File: src/rtl/mvau_weight_streamer.sv
`default_nettype none
// ============================================================================
// Module   : mvau_weight_streamer
// Brief    : Weight-memory read sequencer feeding an AXI-Stream master through
//            a 2-entry skid buffer that absorbs the 1-cycle read latency.
// Revision : 1.0 - initial release
// ============================================================================
module mvau_weight_streamer #(
  parameter int SIMD         = 2,
  parameter int TW           = 1,
  parameter int WMEM_DEPTH   = 4,
  parameter int WMEM_ADDR_BW = 4,
  parameter int NUM_REPS     = 1
) (
  input  logic                    aclk,
  input  logic                    aresetn,
  input  logic                    start,
  output logic                    busy,
  output logic                    done,
  output logic [WMEM_ADDR_BW-1:0] wmem_addr,
  input  logic [SIMD*TW-1:0]      wmem_out,
  output logic [SIMD*TW-1:0]      m_axis_tdata,
  output logic                    m_axis_tvalid,
  input  logic                    m_axis_tready,
  output logic                    m_axis_tlast
);

  localparam int c_DW     = SIMD * TW;
  localparam int c_REP_BW = $clog2(NUM_REPS + 1);
  localparam logic [WMEM_ADDR_BW-1:0] c_ADDR_MAX = WMEM_ADDR_BW'(WMEM_DEPTH - 1);
  localparam logic [c_REP_BW-1:0]     c_REP_MAX  = c_REP_BW'(NUM_REPS - 1);

  localparam logic [1:0] c_ST_IDLE  = 2'd0;
  localparam logic [1:0] c_ST_RUN   = 2'd1;
  localparam logic [1:0] c_ST_DRAIN = 2'd2;

  logic [1:0]              r_state;
  logic [1:0]              w_state_nxt;
  logic [WMEM_ADDR_BW-1:0] r_addr;
  logic [c_REP_BW-1:0]     r_rep;
  logic                    r_rd_vld;
  logic                    r_rd_last;
  logic [c_DW-1:0]         r_d0;
  logic [c_DW-1:0]         r_d1;
  logic                    r_l0;
  logic                    r_l1;
  logic [1:0]              r_cnt;

  logic       w_pop;
  logic       w_push;
  logic       w_issue;
  logic       w_room;
  logic       w_empty;
  logic       w_last_issue;
  logic [1:0] w_occ_nxt;

  assign w_push    = r_rd_vld;
  assign w_pop     = m_axis_tvalid && m_axis_tready;
  // Occupancy the buffer will have next cycle; one more read fits only if it stays <= 1.
  assign w_occ_nxt = r_cnt + {1'b0, r_rd_vld} - {1'b0, w_pop};
  assign w_room    = (w_occ_nxt <= 2'd1);
  assign w_empty   = (r_cnt == 2'd0) && !r_rd_vld;
  assign w_last_issue = w_issue && (r_addr == c_ADDR_MAX) && (r_rep == c_REP_MAX);

  always_ff @(posedge aclk or negedge aresetn) begin
    if (!aresetn) begin
      r_state <= c_ST_IDLE;
    end else begin
      r_state <= w_state_nxt;
    end
  end

  always_comb begin
    w_state_nxt = r_state;
    case (r_state)
      c_ST_IDLE:  if (start)        w_state_nxt = c_ST_RUN;
      c_ST_RUN:   if (w_last_issue) w_state_nxt = c_ST_DRAIN;
      c_ST_DRAIN: if (w_empty)      w_state_nxt = c_ST_IDLE;
      default:                      w_state_nxt = c_ST_IDLE;
    endcase
  end

  always_comb begin
    w_issue = 1'b0;
    busy    = 1'b0;
    done    = 1'b0;
    case (r_state)
      c_ST_RUN: begin
        busy    = 1'b1;
        w_issue = w_room;
      end
      c_ST_DRAIN: begin
        busy = 1'b1;
        done = w_empty;
      end
      default: ;
    endcase
  end

  always_ff @(posedge aclk or negedge aresetn) begin
    if (!aresetn) begin
      r_addr    <= '0;
      r_rep     <= '0;
      r_rd_vld  <= 1'b0;
      r_rd_last <= 1'b0;
    end else begin
      r_rd_vld <= w_issue;
      if (w_issue) begin
        r_rd_last <= (r_addr == c_ADDR_MAX);
        if (r_addr == c_ADDR_MAX) begin
          r_addr <= '0;
          r_rep  <= (r_rep == c_REP_MAX) ? '0 : r_rep + 1'b1;
        end else begin
          r_addr <= r_addr + 1'b1;
        end
      end
    end
  end

  // Entry 0 is always the head; entry 1 only holds data while entry 0 is full.
  always_ff @(posedge aclk or negedge aresetn) begin
    if (!aresetn) begin
      r_d0  <= '0;
      r_d1  <= '0;
      r_l0  <= 1'b0;
      r_l1  <= 1'b0;
      r_cnt <= 2'd0;
    end else begin
      if (w_pop) begin
        if (r_cnt == 2'd2) begin
          r_d0 <= r_d1;
          r_l0 <= r_l1;
          if (w_push) begin
            r_d1 <= wmem_out;
            r_l1 <= r_rd_last;
          end
        end else if (w_push) begin
          r_d0 <= wmem_out;
          r_l0 <= r_rd_last;
        end
      end else if (w_push) begin
        if (r_cnt == 2'd0) begin
          r_d0 <= wmem_out;
          r_l0 <= r_rd_last;
        end else begin
          r_d1 <= wmem_out;
          r_l1 <= r_rd_last;
        end
      end
      r_cnt <= r_cnt + {1'b0, w_push} - {1'b0, w_pop};
    end
  end

  assign wmem_addr     = r_addr;
  assign m_axis_tvalid = (r_cnt != 2'd0);
  assign m_axis_tdata  = r_d0;
  assign m_axis_tlast  = r_l0 && m_axis_tvalid;

endmodule
`default_nettype wire

File: config.mk
export PLATFORM = ihp-sg13g2
export DESIGN_NAME = mvau_weight_streamer
export DESIGN_NICKNAME = d
export VERILOG_FILES = /design/src/rtl/mvau_weight_streamer.sv
export SDC_FILE = /design/constraint.sdc
export NUM_CORES = 1
export LEC_CHECK = 0
export BUFFER_PORTS_ARGS = -buffer_cell sg13g2_buf_1
export CORE_AREA = 20 20 83 86
export DETAILED_ROUTE_END_ITERATION = 6
export DIE_AREA = 0 0 103 106
export HOLD_SLACK_MARGIN = 0.12
export PLACE_DENSITY = 0.57
export SLEW_MARGIN = 40
export SYNTH_ARGS = -nofsm -noshare
export SYNTH_HDL_FRONTEND = slang
export SYNTH_SLANG_ARGS = --single-unit
File: constraint.sdc
create_clock -name aclk -period 1.64 [get_ports aclk]
set_clock_uncertainty 0.1 [all_clocks]
set_input_delay 0.328 -clock aclk [delete_from_list [all_inputs] [get_ports aclk]]
set_output_delay 0.328 -clock aclk [all_outputs]
set_load 0.02 [all_outputs]
==> results.md, run 1 <==
- Outcome: completed
- Clock sink total: 16
- Sw Share: 0.278
- Detail Route Antenna Nets: 0
- Vias/cell: ~5.8
- Slew @ Worst Pin: 0.376 ns
- Crit Path Max Fanout: 8
- Largest net degree at the start of global routing: 9
- H-tree levels: 2
- Internal power: around 0.0011 W
- Drt wl/cell: approximately 25 um
- RD Place Congestion: between 0.4 and 0.5
- Worst EP arrival: 0.86 ns
- Highest Clock Rate: slightly below 0.8 GHz
- P_leak: about 140 nW
- Dpl cell area: 0.00148 mm2
- Max Cap Violations: 0
- CTS Buf Count: 5
- Max-fanout violation count: 0
- Mapped Cells: about 70
- End point of the critical path: done
- Synth warn: 1
- Endpoint of the worst register-to-register path: wmem_addr[2]
- Placeable Area: roughly 0.0038 mm2
- Grt total ovfl: 0
- Final hold violation count: 0
- Cell variety after synth: 20
- Gate power share: 0.329
- R2R depth: 4
- Final period util: 0.786
- Fin crit period: between 1 and 1.5 ns
- Initial antenna violation count: 0
- Setup violators final: 0
- Startpoint types: flop
- Global-route wire length before repair: roughly 3700 um
- Filler Cell Count: 242
- Post-CTS Setup Inserts: 0
- Tapcell count: 0
- Clock Path Buffers: 2
- Number of global-route vias before repair: 567
- Rows: 16
- Post-DP HPWL: approximately 1800 um
- Worst VDD drop: about 0.0034 V
- Post-Route WL: approximately 2200 um
- Critical Path RT: 1.21 ns
- Synth area leader: dfrbpq_1
- Reg2Reg Launch Point: r_cnt[0]
- Sequential share of power: 0.574
- Area Overhead vs Synth: 9.35%
- Vias: about 530
- Power density over cell area: roughly 960 mW/mm2
- Psw: 0.000406 W
- Register area share after synthesis: 0.561
- Net Count, Synth: between 70 and 80
- Share of the synthesized area in the top cell type: 0.561
- Synth area leaders: dfrbpq_1 56%, mux2_1 14%, a21oi_1 3.2%
- Ports: 16
- Initial core utilization: 0.370
- Kind of critical path: flop to primary output
- PostCTS Resize Cnt: 0
- Hold Crit Class: flop to flop
- Slew HR: 0.850
- Worst-Skew Late Latency: roughly 0.18 ns
- Final Slew Violations: 0
- Post-synthesis sequential element count: 16
- Area of the multi-input gates: about 550 um2
- Mean Syn Cell Area: about 20 um2
- Final instance area: 0.00153 mm2
- Die area: ~0.011 mm2
- Die H: between 100 and 150 um
- Clock Power Share: 0.096
- Worst-path clk slew: roughly 0.05 ns
- CP Capture Type: primary output
- Root buf cell: buf_2
- Initial drt markers: slightly below 50
- Share of cells above drive strength 1: 0.0667
- Top-count cell post-synth: dfrbpq_1
- Sequential cell area: ~780 um2
- Total GRT Usage: 0.0334
- Ys flop type: dfrbpq_1
- Die span in x: 103 um
- N_diodes: 0
- Worst Setup SP: r_cnt[0]
- Port Buf Inserts: 15
- Fin nets: between 90 and 100
- RSZ-0062 raised after global routing: false
- CTS tree: done
- Remaining DRCs: 0
- Hold Buf Count CTS: 0
- Setup TNS: 0 ns
- Synth top cells by count: 16 x dfrbpq_1, 11 x mux2_1, 5 x a21oi_1, 5 x nand2_1
- Pre-Repair DR Iteration Count: 4
- R2R setup slack: between 0.4 and 0.5 ns
- Post-Synthesis Cell Area: ~0.0014 mm2
stage by stage:
step           power, W  worst slack, ns  hold slack (ns)   util  instances
3_3_place_gp    0.00133            0.327            0.179  0.393         85
5_1_grt         0.00157            0.252            0.214  0.405         90
4_1_cts         0.00148            0.323            0.198  0.405         90
3_5_place_dp    0.00134            0.278            0.179  0.393         85
2_1_floorplan   0.00125            0.520            0.172      -         68
6_report        0.00146            0.350            0.193  0.405         90
routing by layer:
metal	up-vias	routed length [um]	track usage
Metal5	-	0	0
Metal4	0	18	0
Metal3	2	956	0.0497
Metal2	234	1240	0.0901
Metal1	289	-	-
cell usage in the layout (no fill, tap or decap), types with 3 or more instances in the layout:
cell and count:
a21oi_1 5, buf_1 18, buf_2 5, dfrbpq_1 16
inv_1 4, mux2_1 11, nand2_1 5, nor2_1 3
nor2b_1 3, nor3_1 4
registers in the layout (all words and copies together) (netlist names):
| name | count |
|---|---|
| r_l0 | 1 |
| r_cnt | 2 |
| wmem_addr | 4 |
| r_rd_vld | 1 |
| r_d1 | 2 |
| r_l1 | 1 |
| r_state | 2 |
| m_axis_tdata | 2 |
| r_rd_last | 1 |
cells by family after synthesis:
| kind of cell | Yosys count | share of synthesized area |
|---|---|---|
| compound gates | 9 | 0.0649 |
| xor+xnor | 4 | 0.0416 |
| buf+inv | 5 | 0.0481 |
| flops | 16 | 0.561 |
| mux | 11 | 0.143 |
| simple gates | 23 | 0.142 |
power by group through the flow:
stage	combinational (W)	sequential [W]	clock [W]
final	0.000481	0.000839	0.000141
after global placement	0.000484	0.000844	0
after global routing	0.000547	0.000854	0.000165
after detailed placement	0.000490	0.000849	0
after floorplan	0.000389	0.000860	0
after CTS	0.000495	0.000841	0.000145
worst max-delay path: stages, from the launching register on:
cell and delay (ns):
dfrbpq_1 0.24, or2_1 0.19, nor3_1 0.12, buf_1 0.14
area by class of cell:
type / count / area share
multi-input cells: 47 / 0.357
inverters: 4 / 0.0143
flip-flops and latches: 16 / 0.513
repair buffers: 18 / 0.0855
clock buffers: 5 / 0.0297
how the worst min path moves through the flow:
stage | slack (ns) | from | to | depth (start not counted)
after floorplan | 0.17 | r_state[0] | r_state[0] | 1
after global placement | 0.18 | wmem_addr[1] | wmem_addr[1] | 1
after detailed placement | 0.18 | wmem_addr[1] | wmem_addr[1] | 1
after CTS | 0.20 | wmem_addr[1] | wmem_addr[1] | 1
after global routing | 0.21 | wmem_addr[1] | wmem_addr[1] | 1
final | 0.19 | wmem_addr[1] | wmem_addr[1] | 1
(Power assumes the default switching activity.)
==> run 2, diff against run 1 <==
==> constraint.sdc (replaced) <==
create_clock -name aclk -period 1.35 [get_ports aclk]
set_clock_uncertainty 0.1 [all_clocks]
set_input_delay 0.27 -clock aclk [delete_from_list [all_inputs] [get_ports aclk]]
set_output_delay 0.27 -clock aclk [all_outputs]
set_load 0.02 [all_outputs]
==> run 2 against run 1 <==
  * Die area stayed put
  * First-iteration DRC count is 67% lower
  * Largest cell class unchanged
  * Largest power group unchanged
  * Total power increased by 21%
  * Setup slack got worse by 0.24 ns
  * Critical path type unchanged
  * Sequential power increased by 22%
  * Sequential share of layout area fell by 0.24 points
  * Clock-buffer cell count unchanged
  * Via count fell by 0.76%
==> results.md, run 2 (synthesis results as in run 1) <==
- Outcome: completed
- Metal4 wire length: between 20 and 25 um
- Most frequent cells in the layout: 19 x buf_1, 16 x dfrbpq_1, 11 x mux2_1
- Worst Hold Depth: 3
- Fin nets: 99
- Final hold violation count: 0
- R2R depth: 5
- Worst-Skew Late Latency: 0.18 ns
- Detail Route Antenna Nets: 0
- Tapcell count: 0
- Setup violators final: 0
- Critical Path RT: about 1 ns
- Fin crit period: between 1 and 1.5 ns
- Kind of critical path: flop to primary output
- Metal2 wire length: roughly 1000 um
- Area Overhead vs Synth: 9.87%
- Die area: between 0.01 and 0.015 mm2
- Placeable Area: 0.00377 mm2
- Slew HR: 0.909
- Startpoint types: flop
- Vias: between 500 and 600
- Final Slew Violations: 0
- Crit Path Max Fanout: 8
- Global-route wire length before repair: between 3000 and 4000 um
- P_leak: between 100 and 150 nW
- Max Cap Violations: 0
- Root buf cell: buf_2
- Worst EP arrival: ~0.87 ns
- Filler Cell Count: 248
- Max-fanout violation count: 0
- Vias/cell: between 5 and 6
- Setup TNS: 0 ns
- N_diodes: 0
- Remaining DRCs: 0
- Non-Filler Instances: between 90 and 100
- Slew @ Worst Pin: between 0.2 and 0.25 ns
- CTS Buf Count: 5
- Drt wl/cell: between 20 and 25 um
- Final period util: 0.922
- Grt total ovfl: 0
- Total GRT Usage: 0.0301
- Hold Crit Class: input port to flop
- Die H: approximately 110 um
- Clock sink total: 16
- RD Place Congestion: about 0.48
- H-tree levels: 2
- Post-Route WL: slightly above 2000 um
- Pre-Repair DR Iteration Count: 4
- Metal3 wire length: 995 um
- Highest Clock Rate: about 0.8 GHz
- Worst-path clk slew: ~0.050 ns
- Port Buf Inserts: 15
- Share of cells above drive strength 1: 0.0659
- Rows: 16
- Initial core utilization: 0.370
- Max FFs per register: 4
- Die span in x: a little over 100 um
- Power density over cell area: approximately 1200 mW/mm2
- Most common cell after layout, fill and taps aside: buf_1
- Initial drt markers: 16
- CP Capture Type: primary output
- Clock Path Buffers: 2
- CTS tree: done
- RSZ-0062 raised after global routing: false
- Post-CTS Setup Inserts: 0
- Initial antenna violation count: 0
- Placed Cells: 86
- Hold Buf Count CTS: 0
- Largest net degree at the start of global routing: 9
- PostCTS Resize Cnt: 0
- Number of global-route vias before repair: a little under 600
- Post-DP HPWL: approximately 1600 um
- Final instance area: roughly 0.0015 mm2
- Dpl cell area: approximately 0.0015 mm2
- Worst VDD drop: between 0.005 and 0.006 V
- Ports: 16
[run 2: cell count changes in the layout (fill, tap and decap cells not counted), sizes merged]
cell / before / now
buf: 23 / 24
[run 2: layout make-up]
class	instances	area (um2)	area share
Inverter	4	21.8	0.0142
Timing Repair Buffer	19	138	0.0898
Multi-Input combinational cell	47	546	0.356
Clock buffer	5	45.4	0.0296
Sequential cell	16	784	0.511
[run 2: path summary, 6_finish.rpt]
path,start,endpoint,slack [ns]
max,r_cnt[0],done,0.11
min,start,r_state[0],0.19
max reg2reg,r_cnt[0],wmem_addr[3],0.23
min reg2reg,wmem_addr[1],wmem_addr[1],0.20
max in group asynchronous,aresetn,r_cnt[0],0.71
min in group asynchronous,aresetn,m_axis_tdata[1],0.40
[run 2: metrics by stage]
| stage | hold slack [ns] | utilization | setup slack, ns | power, W |
|---|---|---|---|---|
| final | 0.190 | 0.407 | 0.106 | 0.00177 |
| after global routing | 0.186 | 0.407 | 0.0129 | 0.00189 |
| after CTS | 0.182 | 0.407 | 0.0659 | 0.00180 |
| after detailed placement | 0.187 | 0.395 | 0.121 | 0.00163 |
| after global placement | 0.181 | 0.395 | 0.125 | 0.00162 |
| after floorplan | 0.172 | - | 0.251 | 0.00152 |
[run 2: critical path, stage by stage, from the launching register on]
cell      delay [ns]
dfrbpq_1        0.23
or2_1           0.18
nor3_1          0.14
buf_1           0.15
[run 2: layer usage]
| metal | part of all wire | GRT usage | up-vias |
|---|---|---|---|
| Metal1 | - | - | 292 |
| Metal2 | 0.50 | 0.0731 | 225 |
| Metal3 | 0.49 | 0.0504 | 4 |
| Metal4 | 0.010 | 0 | 0 |
| Metal5 | 0 | 0 | - |
[run 2: power breakdown]
part,switching (W),internal [W]
sequential,0.0000913,0.000928
combinational,0.000294,0.000283
clock,0.000100,0.0000733
total,0.000486,0.00128
==> run 3, diff against run 2 <==
--- a/config.mk
+++ b/config.mk
@@ -10,7 +10,6 @@
 export DETAILED_ROUTE_END_ITERATION = 6
 export DIE_AREA = 0 0 103 106
 export HOLD_SLACK_MARGIN = 0.12
-export PLACE_DENSITY = 0.57
 export SLEW_MARGIN = 40
 export SYNTH_ARGS = -nofsm -noshare
 export SYNTH_HDL_FRONTEND = slang
==> run 3 against run 2 <==
  * Cell count is the same
  * Register-to-register slack lost 0.04 ns
  * Critical path depth is the same
  * Sequential power is essentially flat
  * Hold slack lost 0.011 ns
  * Routed wire length grew 8.2%
  * Die area is the same
  * Sequential share of layout area shrank 0.060 points
  * Critical endpoint unchanged
  * Via count grew 6.3%
  * Clock-buffer cell count is the same
  * Maximum frequency grew 1.4%
  * Final area grew 0.12%
==> results.md, run 3 (synthesis results as in run 1) <==
- Outcome: completed
- Psw: between 0.0005 and 0.0006 W
- Clock Power Share: 0.098
- Total GRT Usage: 0.0336
- Highest Clock Rate: between 0.8 and 0.9 GHz
- Rows: 16
- Final Slew Violations: 0
- CTS tree: done
- Gate power share: 0.330
- Max-fanout violation count: 0
- Clock sink total: 16
- Global-route wire length before repair: 3740 um
- Critical Path RT: 0.98 ns
- Post-Route WL: around 2200 um
- Hold Crit Class: input port to flop
- Vias: around 550
- Post-CTS Setup Inserts: 0
- CTS Buf Count: 5
- Slowest CP cell: dfrbpq_1
- Pre-Repair DR Iteration Count: 4
- Filler Cell Count: approximately 240
- Largest net degree at the start of global routing: 9
- Die area: roughly 0.011 mm2
- Remaining DRCs: 0
- Final Power: between 0.0015 and 0.002 W
- Kind of critical path: flop to primary output
- Port Buf Inserts: 15
- Max Cap Violations: 0
- Area Overhead vs Synth: 10.0%
- Final hold violation count: 0
- Die H: 106 um
- RD Place Congestion: 0.508
- Detail Route Antenna Nets: 0
- Power density over cell area: 1160 mW/mm2
- Startpoint types: flop
- Placeable Area: 0.00377 mm2
- RSZ-0062 raised after global routing: false
- CP Capture Type: primary output
- Clock Path Buffers: 2
- Die span in x: roughly 100 um
- Vias/cell: around 6
- Area of the multi-input gates: 546 um2
- Slew HR: 0.912
- Most common cell after layout, fill and taps aside: buf_1
- Root buf cell: buf_2
- CP bufs+invs: 1
- CP Cell Sequence: or2_1 -> nor3_1 -> buf_2
- Sw Share: 0.282
- Worst VDD drop: just over 0.006 V
- Most frequent cells in the layout: 18 x buf_1, 16 x dfrbpq_1, 11 x mux2_1, 6 x buf_2
- Crit path max-delay family: simple AND/OR/NAND/NOR gates
- Slew @ Worst Pin: 0.221 ns
- Sequential cell area: 784 um2
- Fin crit period: approximately 1.2 ns
- Drt wl/cell: 24.3 um
- Number of global-route vias before repair: 582
- Hold_ws: between 0.15 and 0.2 ns
- Metal3 wire length: between 1000 and 1500 um
- Final period util: 0.909
- Worst EP arrival: about 0.86 ns
- Worst-path clk slew: approximately 0.050 ns
- Grt total ovfl: 0
- Initial core utilization: 0.370
- Top sig layer: Metal4
- Metal2 wire length: a little over 1000 um
- Sequential share of power: 0.572
- N_diodes: 0
- Internal power: 0.00129 W
- Initial antenna violation count: 0
- Initial drt markers: 24
- Post-DP HPWL: about 1800 um
- Fin nets: approximately 100
- Crit Path Max Fanout: 8
- Ports: 16
- H-tree levels: 2
- Setup violators final: 0
- Max FFs per register: 4
- Worst-Skew Late Latency: between 0.15 and 0.2 ns
- Largest stage delay, worst path: between 0.2 and 0.25 ns
- P_leak: about 150 nW
- Metal4 wire length: roughly 70 um
- Tapcell count: 0
- Share of cells above drive strength 1: 0.0769
- Setup TNS: 0 ns
## run 3: path summary, 6_finish.rpt
path | start | end | slack, ns | cells after the start
setup / recovery | r_cnt[0] | done | 0.12 | 3
setup reg to reg | r_cnt[1] | wmem_addr[2] | 0.19 | 5
max in group asynchronous | aresetn | m_axis_tdata[0] | 0.72 | 2
hold / removal | start | r_state[0] | 0.18 | 3
hold reg to reg | wmem_addr[1] | wmem_addr[1] | 0.20 | 1
min in group asynchronous | aresetn | r_l1 | 0.40 | 2
## run 3: worst min-delay path, stage by stage
cell	delay, ns
buf_1	0.05
o21ai_1	0.08
a21oi_1	0.03
## run 3: power by group through the flow
stage | sequential, W | clock, W | combinational [W]
5_1_grt | 0.00105 | 0.000197 | 0.000666
3_3_place_gp | 0.00103 | 0 | 0.000583
6_report | 0.00102 | 0.000175 | 0.000591
4_1_cts | 0.00103 | 0.000182 | 0.000601
2_1_floorplan | 0.00104 | 0 | 0.000472
3_5_place_dp | 0.00104 | 0 | 0.000597
## run 3: layout make-up
type / count / area share
Inverter: 4 / 0.0142
Clock buffer: 5 / 0.0295
Multi-Input combinational cell: 47 / 0.355
Timing Repair Buffer: 19 / 0.0909
Sequential cell: 16 / 0.510
## run 3: repair_timing
action | CTS | global route
endpoints found under the setup margin | 0 | 1
hold buffers | 0 | 0
resized for setup | 0 | 1
## run 3: through the flow
step / area [um2] / setup WS [ns] / util / cells
after floorplan: 1400 / 0.251 / - / 68
after global placement: 1490 / 0.147 / 0.395 / 86
after detailed placement: 1490 / 0.0988 / 0.395 / 86
after CTS: 1530 / 0.0854 / 0.407 / 91
after global routing: 1540 / 0.0113 / 0.407 / 91
final: 1540 / 0.123 / 0.407 / 91
## run 3: metal layers
metal / vias up / track usage
Metal2: 247 / 0.0805
Metal4: 0 / 0
Metal5: - / 0
Metal3: 15 / 0.0573
Metal1: 292 / -
